File: src/rtl/sleep_ctrl.sv
// Always-on LFOSC-domain power manager: turns CPU WFI stalls into HFOSC clock-off requests,
// wakes on interrupt or timer expiry, and releases the CPU once the oscillator reports ready.
module sleep_ctrl #(
  parameter int HOLDOFF       = 4,
  parameter int WAKE_TICKS    = 10000,
  parameter int READY_TIMEOUT = 8
) (
  input  logic       clk,
  input  logic       rst,
  input  logic       wfi_req,
  input  logic       wake_irq,
  input  logic       timer_en,
  input  logic       osc_ready,
  output logic       clk_req,
  output logic       cpu_run,
  output logic [1:0] wake_cause,
  output logic       osc_fault
);

  localparam int HW = (HOLDOFF > 1) ? $clog2(HOLDOFF) : 1;
  localparam int RW = (READY_TIMEOUT > 1) ? $clog2(READY_TIMEOUT) : 1;
  localparam logic [HW-1:0] HOLD_LAST = HW'(HOLDOFF - 1);
  localparam logic [RW-1:0] RDY_LAST  = RW'(READY_TIMEOUT - 1);
  localparam logic [15:0]   TICK_LAST = 16'(WAKE_TICKS - 1);

  typedef enum logic [1:0] {
    ST_ACTIVE = 2'b00,
    ST_SLEEP  = 2'b01,
    ST_WAKE   = 2'b10
  } state_e;

  state_e          state_q, state_d;
  logic [1:0]      wfi_sync_q, wfi_sync_d;
  logic [1:0]      irq_sync_q, irq_sync_d;
  logic [1:0]      rdy_sync_q, rdy_sync_d;
  logic [HW-1:0]   hold_cnt_q, hold_cnt_d;
  logic [15:0]     sleep_cnt_q, sleep_cnt_d;
  logic [RW-1:0]   rdy_cnt_q, rdy_cnt_d;
  logic            armed_q, armed_d;
  logic            clk_req_q, clk_req_d;
  logic            cpu_run_q, cpu_run_d;
  logic [1:0]      wake_cause_q, wake_cause_d;
  logic            osc_fault_q, osc_fault_d;
  logic            wfi_s, irq_s, rdy_s;
  logic            hold_cond, expiry;

  assign wfi_s = wfi_sync_q[1];
  assign irq_s = irq_sync_q[1];
  assign rdy_s = rdy_sync_q[1];

  // State register, synchronizers, counters and registered outputs
  always_ff @(posedge clk) begin
    if (rst) begin
      state_q      <= ST_WAKE;
      wfi_sync_q   <= 2'b00;
      irq_sync_q   <= 2'b00;
      rdy_sync_q   <= 2'b00;
      hold_cnt_q   <= '0;
      sleep_cnt_q  <= 16'd0;
      rdy_cnt_q    <= '0;
      armed_q      <= 1'b0;
      clk_req_q    <= 1'b1;
      cpu_run_q    <= 1'b0;
      wake_cause_q <= 2'b00;
      osc_fault_q  <= 1'b0;
    end else begin
      state_q      <= state_d;
      wfi_sync_q   <= wfi_sync_d;
      irq_sync_q   <= irq_sync_d;
      rdy_sync_q   <= rdy_sync_d;
      hold_cnt_q   <= hold_cnt_d;
      sleep_cnt_q  <= sleep_cnt_d;
      rdy_cnt_q    <= rdy_cnt_d;
      armed_q      <= armed_d;
      clk_req_q    <= clk_req_d;
      cpu_run_q    <= cpu_run_d;
      wake_cause_q <= wake_cause_d;
      osc_fault_q  <= osc_fault_d;
    end
  end

  // Next-state, counter and output decode
  always_comb begin
    wfi_sync_d   = {wfi_sync_q[0], wfi_req};
    irq_sync_d   = {irq_sync_q[0], wake_irq};
    rdy_sync_d   = {rdy_sync_q[0], osc_ready};
    state_d      = state_q;
    hold_cnt_d   = hold_cnt_q;
    sleep_cnt_d  = sleep_cnt_q;
    rdy_cnt_d    = rdy_cnt_q;
    armed_d      = armed_q;
    wake_cause_d = wake_cause_q;
    osc_fault_d  = 1'b0;
    hold_cond    = wfi_s & armed_q & ~irq_s;
    expiry       = timer_en & (sleep_cnt_q == TICK_LAST);
    // Outputs follow the registered state, so they switch one edge after it
    clk_req_d    = (state_q != ST_SLEEP);
    cpu_run_d    = (state_q == ST_ACTIVE);

    case (state_q)
      ST_ACTIVE: begin
        if (!rdy_s) begin
          state_d     = ST_WAKE;
          osc_fault_d = 1'b1;
          rdy_cnt_d   = '0;
          hold_cnt_d  = '0;
          armed_d     = 1'b0;
        end else begin
          if (!wfi_s) begin
            armed_d = 1'b1;
          end else begin
            armed_d = armed_q;
          end
          if (hold_cond && (hold_cnt_q == HOLD_LAST)) begin
            state_d      = ST_SLEEP;
            sleep_cnt_d  = 16'd0;
            armed_d      = 1'b0;
            wake_cause_d = 2'b00;
            hold_cnt_d   = '0;
          end else if (hold_cond) begin
            hold_cnt_d = hold_cnt_q + HW'(1);
          end else begin
            hold_cnt_d = '0;
          end
        end
      end
      ST_SLEEP: begin
        if (irq_s || expiry) begin
          state_d      = ST_WAKE;
          wake_cause_d = {expiry, irq_s};
          rdy_cnt_d    = '0;
        end else if (timer_en) begin
          sleep_cnt_d = sleep_cnt_q + 16'd1;
        end else begin
          sleep_cnt_d = sleep_cnt_q;
        end
      end
      ST_WAKE: begin
        if (rdy_s) begin
          state_d    = ST_ACTIVE;
          hold_cnt_d = '0;
        end else if (rdy_cnt_q == RDY_LAST) begin
          osc_fault_d = 1'b1;
          rdy_cnt_d   = '0;
        end else begin
          rdy_cnt_d = rdy_cnt_q + RW'(1);
        end
      end
      default: begin
        state_d   = ST_WAKE;
        rdy_cnt_d = '0;
      end
    endcase
  end

  assign clk_req    = clk_req_q;
  assign cpu_run    = cpu_run_q;
  assign wake_cause = wake_cause_q;
  assign osc_fault  = osc_fault_q;

endmodule

File: config.mk
export PLATFORM = asap7
export DESIGN_NAME = sleep_ctrl
export DESIGN_NICKNAME = d
export VERILOG_FILES = /design/src/rtl/sleep_ctrl.sv
export SDC_FILE = /design/constraint.sdc
export NUM_CORES = 1
export LEC_CHECK = 0
export ABC_AREA = 1
export BUFFER_PORTS_ARGS = -buffer_cell BUFx2_ASAP7_75t_R
export CORE_ASPECT_RATIO = 0.9
export CORE_MARGIN = 1
export CORE_UTILIZATION = 45
export CORNER = WC
export CTS_CLUSTER_DIAMETER = 10
export CTS_CLUSTER_SIZE = 12
export DETAILED_ROUTE_END_ITERATION = 16
export GPL_ROUTABILITY_DRIVEN = 0
export GPL_TIMING_DRIVEN = 0
export HOLD_SLACK_MARGIN = 12.0
export PLACE_DENSITY = 0.63
export SLEW_MARGIN = 20
export SYNTH_ARGS = -nofsm -noshare
export SYNTH_HDL_FRONTEND = slang
export SYNTH_SLANG_ARGS = --single-unit
File: constraint.sdc
# times in ps, capacitances in fF
create_clock -name clk -period 410 [get_ports clk]
set_input_delay 20.5 -clock clk [delete_from_list [all_inputs] [get_ports clk]]
set_output_delay 20.5 -clock clk [all_outputs]
set_load 2 [all_outputs]
### Word-level counts from Yosys, hierarchy flattened

Cells that the tools add are included.

| storage, ports and cells | value |
|---|---|
| latch bits | 0 |
| ROM bits | 0 |
| memories | 0 |
| RAM bits | 0 |
| bits of input ports | 6 |
| register bits after elaboration | 35 |

| operators by class | value |
|---|---|
| shifts and indexed selects | 0 |
| bitwise operators | 4 |
| $lt $le $gt $ge | 0 |
| div/mod/pow operators | 0 |
| multiplexer cells | 30 |
| add/sub/neg operators | 3 |
| multipliers | 0 |
| reduce and logical (&&, ||, !) cells | 11 |
| equal/unequal tests | 16 |

Operators by type and width:

| cell | count |
|---|---|
| 2-to-1 mux 16 bit | 4 |
| one-hot mux 16 bit (2 select lines) | 1 |
| 2-to-1 mux 2 bit | 10 |
| adder 16 x 1 -> 16 bit, second input constant | 1 |
| equality test 16 x 14 -> 1 bit, second input constant | 1 |
| inequality test 2 bit, second input constant | 7 |
| 2-to-1 mux 3 bit | 4 |
| one-hot mux 3 bit (3 select lines) | 1 |
| one-hot mux 2 bit (2 select lines) | 2 |
| 2-to-1 mux 1 bit | 6 |
| inequality test 3 x 2 -> 1 bit, second input constant | 2 |
| one-hot mux 2 bit (3 select lines) | 1 |
| AND reduction 3 bit | 2 |
| AND reduction 5 bit | 1 |
| equality test 2 bit, second input constant | 2 |
| inequality test 2 x 1 -> 1 bit, second input constant | 2 |
| AND reduction 2 bit | 2 |
| AND reduction 4 bit | 1 |
| nonzero test 2 bit | 2 |
| adder 3 x 1 -> 3 bit, second input constant | 1 |
| bitwise AND 1 bit | 3 |
| equality test 3 bit, second input constant | 1 |
| adder 2 x 1 -> 2 bit, second input constant | 1 |
| equality test 2 x 1 -> 1 bit, second input constant | 1 |
| other kinds (5) | 5 |

### Depth between registers and ports, before layout

Gate-level depths: netlist of run 1.

| logic depth | value |
|---|---|
| depth after elaboration | 6 |
| gate-level depth with buffers | 9 |
| mapped depth without buffers | 9 |

### Least setup slack after synthesis of run 1

Ideal clock, no wire load.

| path | value |
|---|---|
| kind | flip-flop to flip-flop |
| from | register state_q[1] |
| to | register sleep_cnt_q[1] |
| cell stages (with the launch flop) | 9 |
| arrival | 402.1 ps |
| slack | -22.0 ps |
| library setup time | 29.9 ps |
| cell sequence | DFFHQNx1 -> INVx2 -> NOR2x1 -> NAND2x1 -> AOI21x1 -> AOI21x1 -> BUFx6f -> OAI21x1 -> AOI21x1 |

| between the ends | value |
|---|---|
| cells in the longest elaborated chain, start to end | 3 |
| elaborated cells between the ends (all ways) | 9 |

Ends and longest elaborated chain:

| item | RTL line | source |
|---|---|---|
| start, declared | 32 | `state_e state_q, state_d;` |
| start signal, assigned | 67 | `state_q <= state_d;` |
| equality test 2 x 1 -> 1 bit or zero test 2 bit (tied branches) | 100 | `case (state_q)` |
| inequality test 2 bit (no line), or another cell as far along | - |  |
| AND reduction 5 bit (no line) | - |  |
| end signal, assigned | 72 | `sleep_cnt_q <= sleep_cnt_d;` |
| end, declared | 37 | `logic [15:0] sleep_cnt_q, sleep_cnt_d;` |

Several ways; a longest one is shown, not always the timed one.
A chain may end at the register's enable or synchronous reset.

### Worst setup path in the final report of run 1

| path | value |
|---|---|
| from | register state_q[1] |
| to | register sleep_cnt_q[6] |

The elaborated chain is that of the path after synthesis.

==> results of run 1 <==
-- power by group through the flow --
stage,Combinational [uW],Clock [uW],Sequential [uW]
2_1_floorplan,8.42,0,85.2
5_1_grt,12.7,63.0,82.0
3_3_place_gp,10.1,0,85.3
6_report,12.0,60.4,81.8
3_5_place_dp,10.1,0,85.4
4_1_cts,11.9,60.5,81.8
-- kinds of logic after synthesis --
group	share of synthesized area, %
AO/OA/AOI/OAI	21.1
buffers and inverters	7.91
XOR/XNOR	2.22
AND/OR/NAND/NOR	33.5
flip-flops	35.2
-- routing by layer --
layer	GRT usage [%]	vias to the layer above
M1	-	888
M2	17.9	1161
M3	13.1	56
M4	1.89	11
M6	0	0
M5	1.82	0
M7	0	-
-- registers in the layout, indices dropped and copies added, names as in the netlist --
name / flops
wake_cause: 2
wfi_sync_q: 2
armed_q: 1
osc_fault: 1
rdy_sync_q: 2
hold_cnt_q: 2
irq_sync_q: 2
sleep_cnt_q: 16
rdy_cnt_q: 3
cpu_run: 1
clk_req: 1
state_q: 2
-- layout by cell type (no fill, tap or decap), types with 3 or more instances in the layout --
cell | netlist | routed
BUFx2 | 6 | 53
NAND2x1 | 37 | 35
INVx1 | 36 | 34
DFFHQNx1 | 35 | 34
AOI21x1 | 29 | 29
NOR2x1 | 29 | 27
AND3x1 | 15 | 14
AND2x2 | 8 | 8
OAI21x1 | 8 | 8
OA21x2 | 7 | 7
AO21x1 | 7 | 7
BUFx3 | 0 | 6
NAND3x1 | 5 | 4
XOR2x2 | 4 | 4
OA211x2 | 4 | 4
OR3x1 | 4 | 4
NOR2x2 | 1 | 3
INVx2 | 1 | 3
-- worst min path at each step --
stage                         from              end  cells after the start
after floorplan           wake_irq    irq_sync_q[0]                      1
final                          rst  sleep_cnt_q[10]                      5
after detailed placement  wake_irq    irq_sync_q[0]                      2
after global placement    wake_irq    irq_sync_q[0]                      2
after CTS                      rst  sleep_cnt_q[10]                      5
after global routing           rst  sleep_cnt_q[10]                      5
-- through the flow --
stage | utilization [%] | setup TNS [ps] | setup slack, ps | std cells | power (uW)
after global placement | 51.1 | -847 | -66.6 | 307 | 95.4
after global routing | 58.2 | -48.3 | -6.45 | 355 | 158
after floorplan | - | -168 | -15.8 | 243 | 93.6
after CTS | 57.4 | 0 | 2.95 | 352 | 154
final | 58.2 | 0 | 8.96 | 355 | 154
after detailed placement | 51.1 | -877 | -67.3 | 307 | 95.5
-- worst max-delay path: cells and delay by family (launching register included) --
family | cells | cell delay, ps
compound gates | 3 | 89
simple gates | 3 | 73
flops | 1 | 117
buf+inv | 3 | 98
-- repair_timing --
item                                    CTS  global route
resized for setup                         4             9
hold buffers                             11             0
endpoints found under the hold margin    15             0
endpoints found under the setup margin   19            14
pin swaps                                 3             9
gates cloned                              2             0
setup buffers                            24             4
-- area by class of cell --
type / instances / area, um^2 / area share (%)
timing repair buffer: 49 / 3.73 / 10.4
clock inverter: 2 / 0.146 / 0.408
tap: 54 / 1.57 / 4.41
multi-input combinational: 163 / 16.8 / 47.1
sequential: 35 / 10.2 / 28.6
buffer: 7 / 0.583 / 1.63
clock buffer: 6 / 0.802 / 2.24
timing repair inverter: 1 / 0.0875 / 0.245
inverter: 38 / 1.75 / 4.90
==> impl_metrics.csv, run 1 <==
group,metric,value,unit
run_status,status,"complete, no violations",
detailed_routing,wl_per_cell,1.52,um
floorplan,num_io_pins,11,
critical_path,critPathKind,"reg -> reg",
detailed_routing,top_layer,"M5",
detailed_routing,dr_wl_m3,243,um
final_layout,diodes,0,
clocking,cts_tree,"done",
pwr,comb_power_share,7.8,%
detailed_routing,vias,2116,
synthesis,synth_area_leader_cell,"DFFHQNx1",
floorplan,dieArea,100,um^2
pwr,p_leak,0.462,uW
grt,grt_pass1_vias,1997,
floorplan,initial_utilization,47.2,%
critical_path,cp_slowest_cell,"DFFHQNx2",
critical_path,critical_path.max_fanout,5,
placed_design,hpwl,358,um
sta,rsz0062_at_grt,"true",
critical_path,reg2regPathDepth,9,
detailed_routing,wl_m4,31,um
clocking,clockRootBuffer,"BUFx2",
critical_path,cp-startpoint,"state_q[1]",
final_layout,final_area,35.7,um^2
placed_design,numPortBuffers,10,
grt,grt_start_max_net_pins,13,
critical_path,required,468,ps
sta,clock_skew,8.50,ps
critical_path,rr_endpoint,"sleep_cnt_q[6]",
detailed_routing,wl_m2,256,um
critical_path,regToRegStartpoint,"state_q[1]",
floorplan,rows,27,
pwr,p_seq_share,53.0,%
pwr,netSwitchingFraction,23.8,%
sta,finalSetupViolCount,0,
sta,fmax,2490,MHz
final_layout,drive_gt1_share,33.2,%
synthesis,netlist_area,29.0,um^2
detailed_routing,wl,541,um
clocking,cts.sinks,35,
synthesis,yosysMostFrequentCell,"NAND2x1",
grt,grt_usage,7.15,%
sta,whs,20.7,ps
critical_path,crit_top_cell,"AOI21x1",
synthesis,avgSynthCellArea,0.119,um^2
synthesis,async_flop_share,0,%
synthesis,syn_inst,243,
critical_path,r2r_slack,9,ps
pwr,power.switching,36.8,uW
min_path,worstHoldPathType,"in -> reg",
clocking,cts_buffer_depth,2,
final_layout,num-fill-cells,360,
synthesis,syn_nets,249,
detailed_routing,ant_nets,0,
synthesis,synth_area_leaders,"DFFHQNx1, AOI21x1, NAND2x1",
sta,fin_crit,401,ps
synthesis,yosys.area.top_type_share,35.2,%
synthesis,synth_flop_cell,"DFFHQNx1",
critical_path,crit_path_end,"sleep_cnt_q[6]",
sta,slew-limit-headroom,60.0,%
clocking,clk_latency,80,ps
pwr,powerDensity,4320,nW/um^2
grt,grt_pass1_wl,905,um
detailed_routing,drtIter0Drc,32,
floorplan,fp.dieH,9.61,um
sta,worstMarginPinSlew,128,ps
detailed_routing,dr.pass1.iters,4,
pwr,clockPowerShare,39.1,%
critical_path,setup.worst_path.start_class,"flip-flop",
final_layout,nets,306,
synthesis,synth_common_cells,"NAND2x1, INVx1, DFFHQNx1",
clocking,cts_inserted_buffers,5,
critical_path,path_cells,"INVx2 -> NOR2x2 -> NAND2x1 -> AOI21x1 -> AOI21x1 -> BUFx3 -> BUFx6f -> NAND2x1 -> AOI21x1",
final_layout,area_delta_synth_final,23.4,%
critical_path,cpPeakStageDelay,117,ps
job,max_cap_violations,0,
synthesis,ys.warnings.count,1,
sta,period_share,97.8,%
sta,finalHoldViolCount,0,
synthesis,synth.distinct_cells,22,
critical_path,worstSetupEndpointType,"flip-flop",
synthesis,ys_ff_latch,35,
pwr,ir_drop,1.90,mV
floorplan,coreArea,61.4,um^2
detailed_routing,routed_via_density,5.96,
clocking,cts-htree-levels,2,
critical_path,cp.arrival,459,ps
detailed_routing,post-route-drc-count,0,
floorplan,die_w,10.5,um
grt,overflow,0,
synthesis,ys_seq_area_share,35.2,%
clocking,clk_pin_slew,57,ps
sta,slew_viol_final,0,
pwr,cell_internal_pwr,117,uW
placed_design,placed_cell_area,31.4,um^2
No activity file was read; power rests on OpenSTA's default activity.
==> run 2: changes to the inputs <==
==> constraint.sdc (replaced) <==
# times in ps, capacitances in fF
create_clock -name clk -period 410 [get_ports clk]
set_input_delay 82 -clock clk [delete_from_list [all_inputs] [get_ports clk]]
set_output_delay 82 -clock clk [all_outputs]
set_load 2 [all_outputs]
==> impl_metrics.csv, run 2 (same netlist as run 1, synthesis figures left out) <==
group,metric,value,unit
critical_path,critical_path.max_fanout,5,
critical_path,setup.worst_path.start_class,"flip-flop",
sta,finalSetupTns,0,ps
placed_design,numPortBuffers,10,
sta,finalSetupViolCount,0,
grt,grt_usage,7.06,%
placed_design,dp_cells,307,
final_layout,reg_top3,"sleep_cnt_q (16), rdy_cnt_q (3)",
detailed_routing,drtIter0Drc,41,
detailed_routing,post-route-drc-count,0,
final_layout,diodes,0,
detailed_routing,dr.pass1.iters,4,
pwr,powerDensity,4360,nW/um^2
clocking,cts_buffer_depth,2,
critical_path,cp.arrival,459,ps
detailed_routing,wl_per_cell,1.56,um
detailed_routing,ant_nets,0,
final_layout,nets,295,
grt,grt_pass1_wl,890,um
sta,rsz0062_at_grt,"true",
run_status,status,"complete, no violations",
clocking,clk_pin_slew,57,ps
critical_path,cpPeakStageDelay,118,ps
final_layout,fin_cells,344,
clocking,clk_latency,80,ps
grt,grt_start_max_net_pins,13,
detailed_routing,routed_via_density,6.02,
floorplan,fp.dieH,9.61,um
critical_path,reg2regPathDepth,9,
sta,fin_crit,401,ps
floorplan,coreArea,61.4,um^2
floorplan,dieArea,100,um^2
detailed_routing,vias,2071,
sta,worstMarginPinSlew,128,ps
clocking,cts_inserted_buffers,5,
pwr,cell_internal_pwr,116,uW
pwr,netSwitchingFraction,23.6,%
detailed_routing,wl_m2,255,um
sta,period_share,97.8,%
final_layout,final_area,34.9,um^2
final_layout,final_cell_mix,"BUFx2, NAND2x1, INVx1, DFFHQNx1, AOI21x1",
critical_path,crit_top_cell,"AOI21x1",
sta,slew_viol_final,0,
detailed_routing,wl_m4,32,um
grt,overflow,0,
final_layout,area_delta_synth_final,20.6,%
floorplan,rows,27,
pwr,comb_power_share,7.0,%
floorplan,num_io_pins,11,
pwr,power.switching,35.9,uW
final_layout,drive_gt1_share,30.7,%
critical_path,worstSetupEndpointType,"flip-flop",
clocking,cts_tree,"done",
final_layout,mostFrequentLayoutCell,"BUFx2",
critical_path,critPathKind,"reg -> reg",
critical_path,path_cells,"INVx2 -> NOR2x2 -> NAND2x1 -> AOI21x1 -> AOI21x1 -> BUFx3 -> BUFx6f -> NAND2x1 -> AOI21x1",
detailed_routing,dr_wl_m3,239,um
floorplan,die_w,10.5,um
final_layout,largest_register_ffs,16,
min_path,whs_path_depth,2,
placed_design,placed_cell_area,31.4,um^2
critical_path,cp_slowest_cell,"DFFHQNx2",
detailed_routing,wl,536,um
final_layout,fin_util,56.9,%
pwr,p_seq_share,53.7,%
sta,finalHoldViolCount,0,
placed_design,hpwl,358,um
clocking,cts-htree-levels,2,
min_path,worstHoldPathType,"in -> reg",
pwr,p_leak,0.450,uW
pwr,ir_drop,1.90,mV
sta,clock_skew,9.10,ps
final_layout,top_register,"sleep_cnt_q",
critical_path,required,468,ps
sta,slew-limit-headroom,60.0,%
pwr,clockPowerShare,39.3,%
job,max_cap_violations,0,
clocking,clockRootBuffer,"BUFx2",
clocking,cts.sinks,35,
sta,fmax,2490,MHz
grt,grt_pass1_vias,1957,
floorplan,initial_utilization,47.2,%
-- run 2: cell count changes in the layout (fill, tap and decap cells not counted) --
cell | previous run | this run
BUFx2 | 53 | 42
-- run 2: power by group through the flow --
stage | clock [uW] | combinational [uW] | sequential, uW
after floorplan | 0 | 8.42 | 85.2
after global placement | 0 | 10.1 | 85.3
after detailed placement | 0 | 10.1 | 85.4
after CTS | 60.5 | 10.6 | 81.8
after global routing | 62.9 | 11.3 | 82.0
final | 59.8 | 10.7 | 81.8
-- run 2: cell type report --
cell class	instances	area (um^2)
plain buffers	7	0.583
inverters	38	1.75
fillers	356	26.5
multi-input cells	163	16.8
flip-flops and latches	35	10.2
repair inverters	1	0.0875
repair buffers	38	2.93
clock buffers	6	0.802
clock inverters	2	0.146
well taps	54	1.57
-- run 2: layer usage --
metal | share of wire, % | up-vias | GRT usage, %
M7 | 0 | - | 0
M6 | 0 | 0 | 0
M5 | 1.7 | 0 | 1.82
M4 | 6.0 | 11 | 2.01
M3 | 45 | 71 | 12.7
M2 | 48 | 1123 | 17.7
M1 | - | 866 | -
-- run 2: final timing paths --
kind | startpoint | slack [ps] | to
setup / recovery | state_q[1] | 9 | sleep_cnt_q[6]
hold / removal | wake_irq | 24 | irq_sync_q[0]
setup reg to reg | state_q[1] | 9 | sleep_cnt_q[6]
hold reg to reg | wfi_sync_q[0] | 68 | wfi_sync_q[1]
-- run 2: repair_timing --
action	CTS	global route
cloned	2	0
pin swaps	3	9
endpoints found under the hold margin	0	0
hold buffers	0	0
setup buffers	24	4
setup endpoints to repair	19	14
resized for setup	4	9
-- run 2: through the flow --
step           setup WS [ps]  power [uW]  hold slack, ps
2_1_floorplan          -15.8        93.6            71.7
3_3_place_gp           -66.6        95.4            71.9
3_5_place_dp           -67.3        95.5            72.4
4_1_cts                 2.95         153            20.7
5_1_grt                -6.45         156            16.2
6_report                8.92         152            23.7
-- run 2: worst max-delay path, delay by kind of cell, from the launching register on --
family / cells / cell delay [ps]
buf+inv: 3 / 98
compound gates: 3 / 89
flops: 1 / 118
simple gates: 3 / 73
==> run 3: changes to the inputs <==
--- a/config.mk
+++ b/config.mk
@@ -17,7 +17,7 @@
 export GPL_ROUTABILITY_DRIVEN = 0
 export GPL_TIMING_DRIVEN = 0
 export HOLD_SLACK_MARGIN = 12.0
-export PLACE_DENSITY = 0.63
+export PLACE_DENSITY_LB_ADDON = 0.05
 export SLEW_MARGIN = 20
 export SYNTH_ARGS = -nofsm -noshare
 export SYNTH_HDL_FRONTEND = slang
==> impl_metrics.csv, run 3 (same netlist as run 1, synthesis figures left out) <==
group,metric,value,unit
run_status,status,"complete, no violations",
critical_path,cp-startpoint,"sleep_cnt_q[15]",
grt,grt_start_max_net_pins,12,
clocking,cts_tree,"done",
final_layout,reg_top3,"sleep_cnt_q (16), rdy_cnt_q (3)",
critical_path,critPathKind,"reg -> reg",
final_layout,nets,290,
pwr,p_leak,0.437,uW
pwr,clockPowerShare,41.7,%
clocking,cts-htree-levels,2,
detailed_routing,ant_nets,0,
placed_design,hpwl,359,um
sta,slew_viol_final,0,
clocking,cts_buffer_depth,2,
final_layout,mostFrequentLayoutCell,"BUFx2",
pwr,p_seq_share,51.6,%
pwr,power.switching,34.1,uW
floorplan,dieArea,100,um^2
critical_path,critical_path.max_fanout,5,
final_layout,largest_register_ffs,16,
sta,finalHoldViolCount,0,
pwr,powerDensity,4590,nW/um^2
min_path,worstHoldPathType,"in -> reg",
detailed_routing,dr.pass1.iters,2,
pwr,netSwitchingFraction,21.5,%
placed_design,numPortBuffers,10,
grt,overflow,0,
clocking,clk_pin_slew,54,ps
clocking,clk_latency,78,ps
placed_design,dp_slack,-70.8,ps
floorplan,coreArea,61.4,um^2
critical_path,path_cells,"NAND2x1 -> NOR2x1 -> NAND2x1 -> NOR2x1 -> AOI21x1 -> AOI21x1 -> INVx2 -> NAND2x1 -> AOI21x1",
job,max_cap_violations,0,
clocking,cts.sinks,35,
detailed_routing,post-route-drc-count,0,
final_layout,final_cell_mix,"BUFx2, INVx1, NAND2x1",
sta,period_share,97.2,%
detailed_routing,wl_m4,38,um
floorplan,fp.dieH,9.61,um
detailed_routing,dr_wl_m3,231,um
critical_path,required,465,ps
final_layout,diodes,0,
clocking,cts_inserted_buffers,5,
critical_path,regToRegStartpoint,"sleep_cnt_q[15]",
detailed_routing,wl,513,um
sta,finalSetupViolCount,0,
min_path,min_from,"osc_ready",
grt,grt_pass1_vias,1842,
detailed_routing,routed_via_density,5.94,
critical_path,worstSetupEndpointType,"flip-flop",
sta,clock_skew,8.52,ps
sta,finalSetupTns,0,ps
final_layout,top_register,"sleep_cnt_q",
sta,fin_crit,399,ps
critical_path,cp.arrival,453,ps
floorplan,num_io_pins,11,
sta,slew-limit-headroom,57.1,%
clocking,cts_hold_buf,0,
floorplan,die_w,10.5,um
detailed_routing,top_layer,"M5",
sta,finalWorstSetupSlack,11.4,ps
pwr,cell_internal_pwr,124,uW
placed_design,dp_cells,307,
detailed_routing,wl_per_cell,1.51,um
pwr,ir_drop,2.01,mV
final_layout,area_delta_synth_final,19.1,%
detailed_routing,drtIter0Drc,30,
floorplan,rows,27,
floorplan,initial_utilization,47.2,%
detailed_routing,vias,2014,
critical_path,cpPeakStageDelay,97,ps
final_layout,drive_gt1_share,28.1,%
detailed_routing,wl_m2,235,um
grt,grt_usage,6.70,%
sta,worstMarginPinSlew,137,ps
critical_path,cp_slowest_cell,"DFFHQNx1",
grt,grt_pass1_wl,836,um
final_layout,fin_cells,339,
sta,rsz0062_at_grt,"true",
critical_path,setup.worst_path.start_class,"flip-flop",
pwr,comb_power_share,6.7,%
sta,fmax,2510,MHz
final_layout,fin_util,56.2,%
clocking,clockRootBuffer,"BUFx2",
-- run 3: cell count changes in the layout (fill, tap and decap cells not counted) --
cell	before	now
NAND2x2	2	1
DFFHQNx1	34	35
BUFx3	6	2
DFFHQNx2	1	0
INVx2	3	2
NAND2x1	35	36
INVx3	2	1
BUFx10	0	1
INVx1	34	36
INVx4	2	0
-- run 3: area by class of cell --
cell class	count	area (um^2)
multi-input combinational	163	16.8
sequential	35	10.2
clock buffer	8	1.08
buffer	7	0.583
timing repair buffer	33	2.51
timing repair inverter	1	0.0583
tap	54	1.57
fill	390	26.9
inverter	38	1.71
-- run 3: final timing paths --
kind	to	slack, ps	cells past startpoint
hold reg to reg	irq_sync_q[1]	71	1
setup / recovery	sleep_cnt_q[5]	11	9
hold / removal	rdy_sync_q[0]	28	2
setup reg to reg	sleep_cnt_q[5]	11	9
-- run 3: timing repair --
| item | 4_1_cts | 5_1_grt |
|---|---|---|
| endpoints found under the setup margin | 19 | 16 |
| setup buffers | 19 | 4 |
| pin swaps | 2 | 4 |
| gates resized for setup | 1 | 3 |
| endpoints found under the hold margin | 0 | 0 |
| cloned | 1 | 0 |
-- run 3: critical path, delay by kind of cell, from the launching register on --
kind	cells	cell delay (ps)
and+or+nand+nor	5	122
DFF	1	97
buffers and inverters	1	47
AOI/OAI and AO/OA	3	108
-- run 3: power by group through the flow --
stage	logic, uW	registers [uW]	clock network [uW]
final	10.6	81.8	66.1
after CTS	10.5	81.8	67.2
after global placement	10.1	85.4	0
after floorplan	8.42	85.2	0
after global routing	11.1	81.9	69.7
after detailed placement	10.1	85.4	0
-- run 3: layer usage --
metal / GRT usage (%) / vias to the layer above
M3: 12.5 / 69
M2: 16.2 / 1079
M6: 0 / 0
M1: - / 856
M4: 1.97 / 10
M7: 0 / -
M5: 1.86 / 0
-- run 3: through the flow --
stage	instance area [um^2]	power (uW)	hold WS, ps
finish	34.5	158	28.5
global route	34.5	163	18.6
CTS	34.0	160	25.5
detailed placement	31.4	95.4	72.2
global placement	31.4	95.4	71.8
floorplan	29.1	93.6	71.7
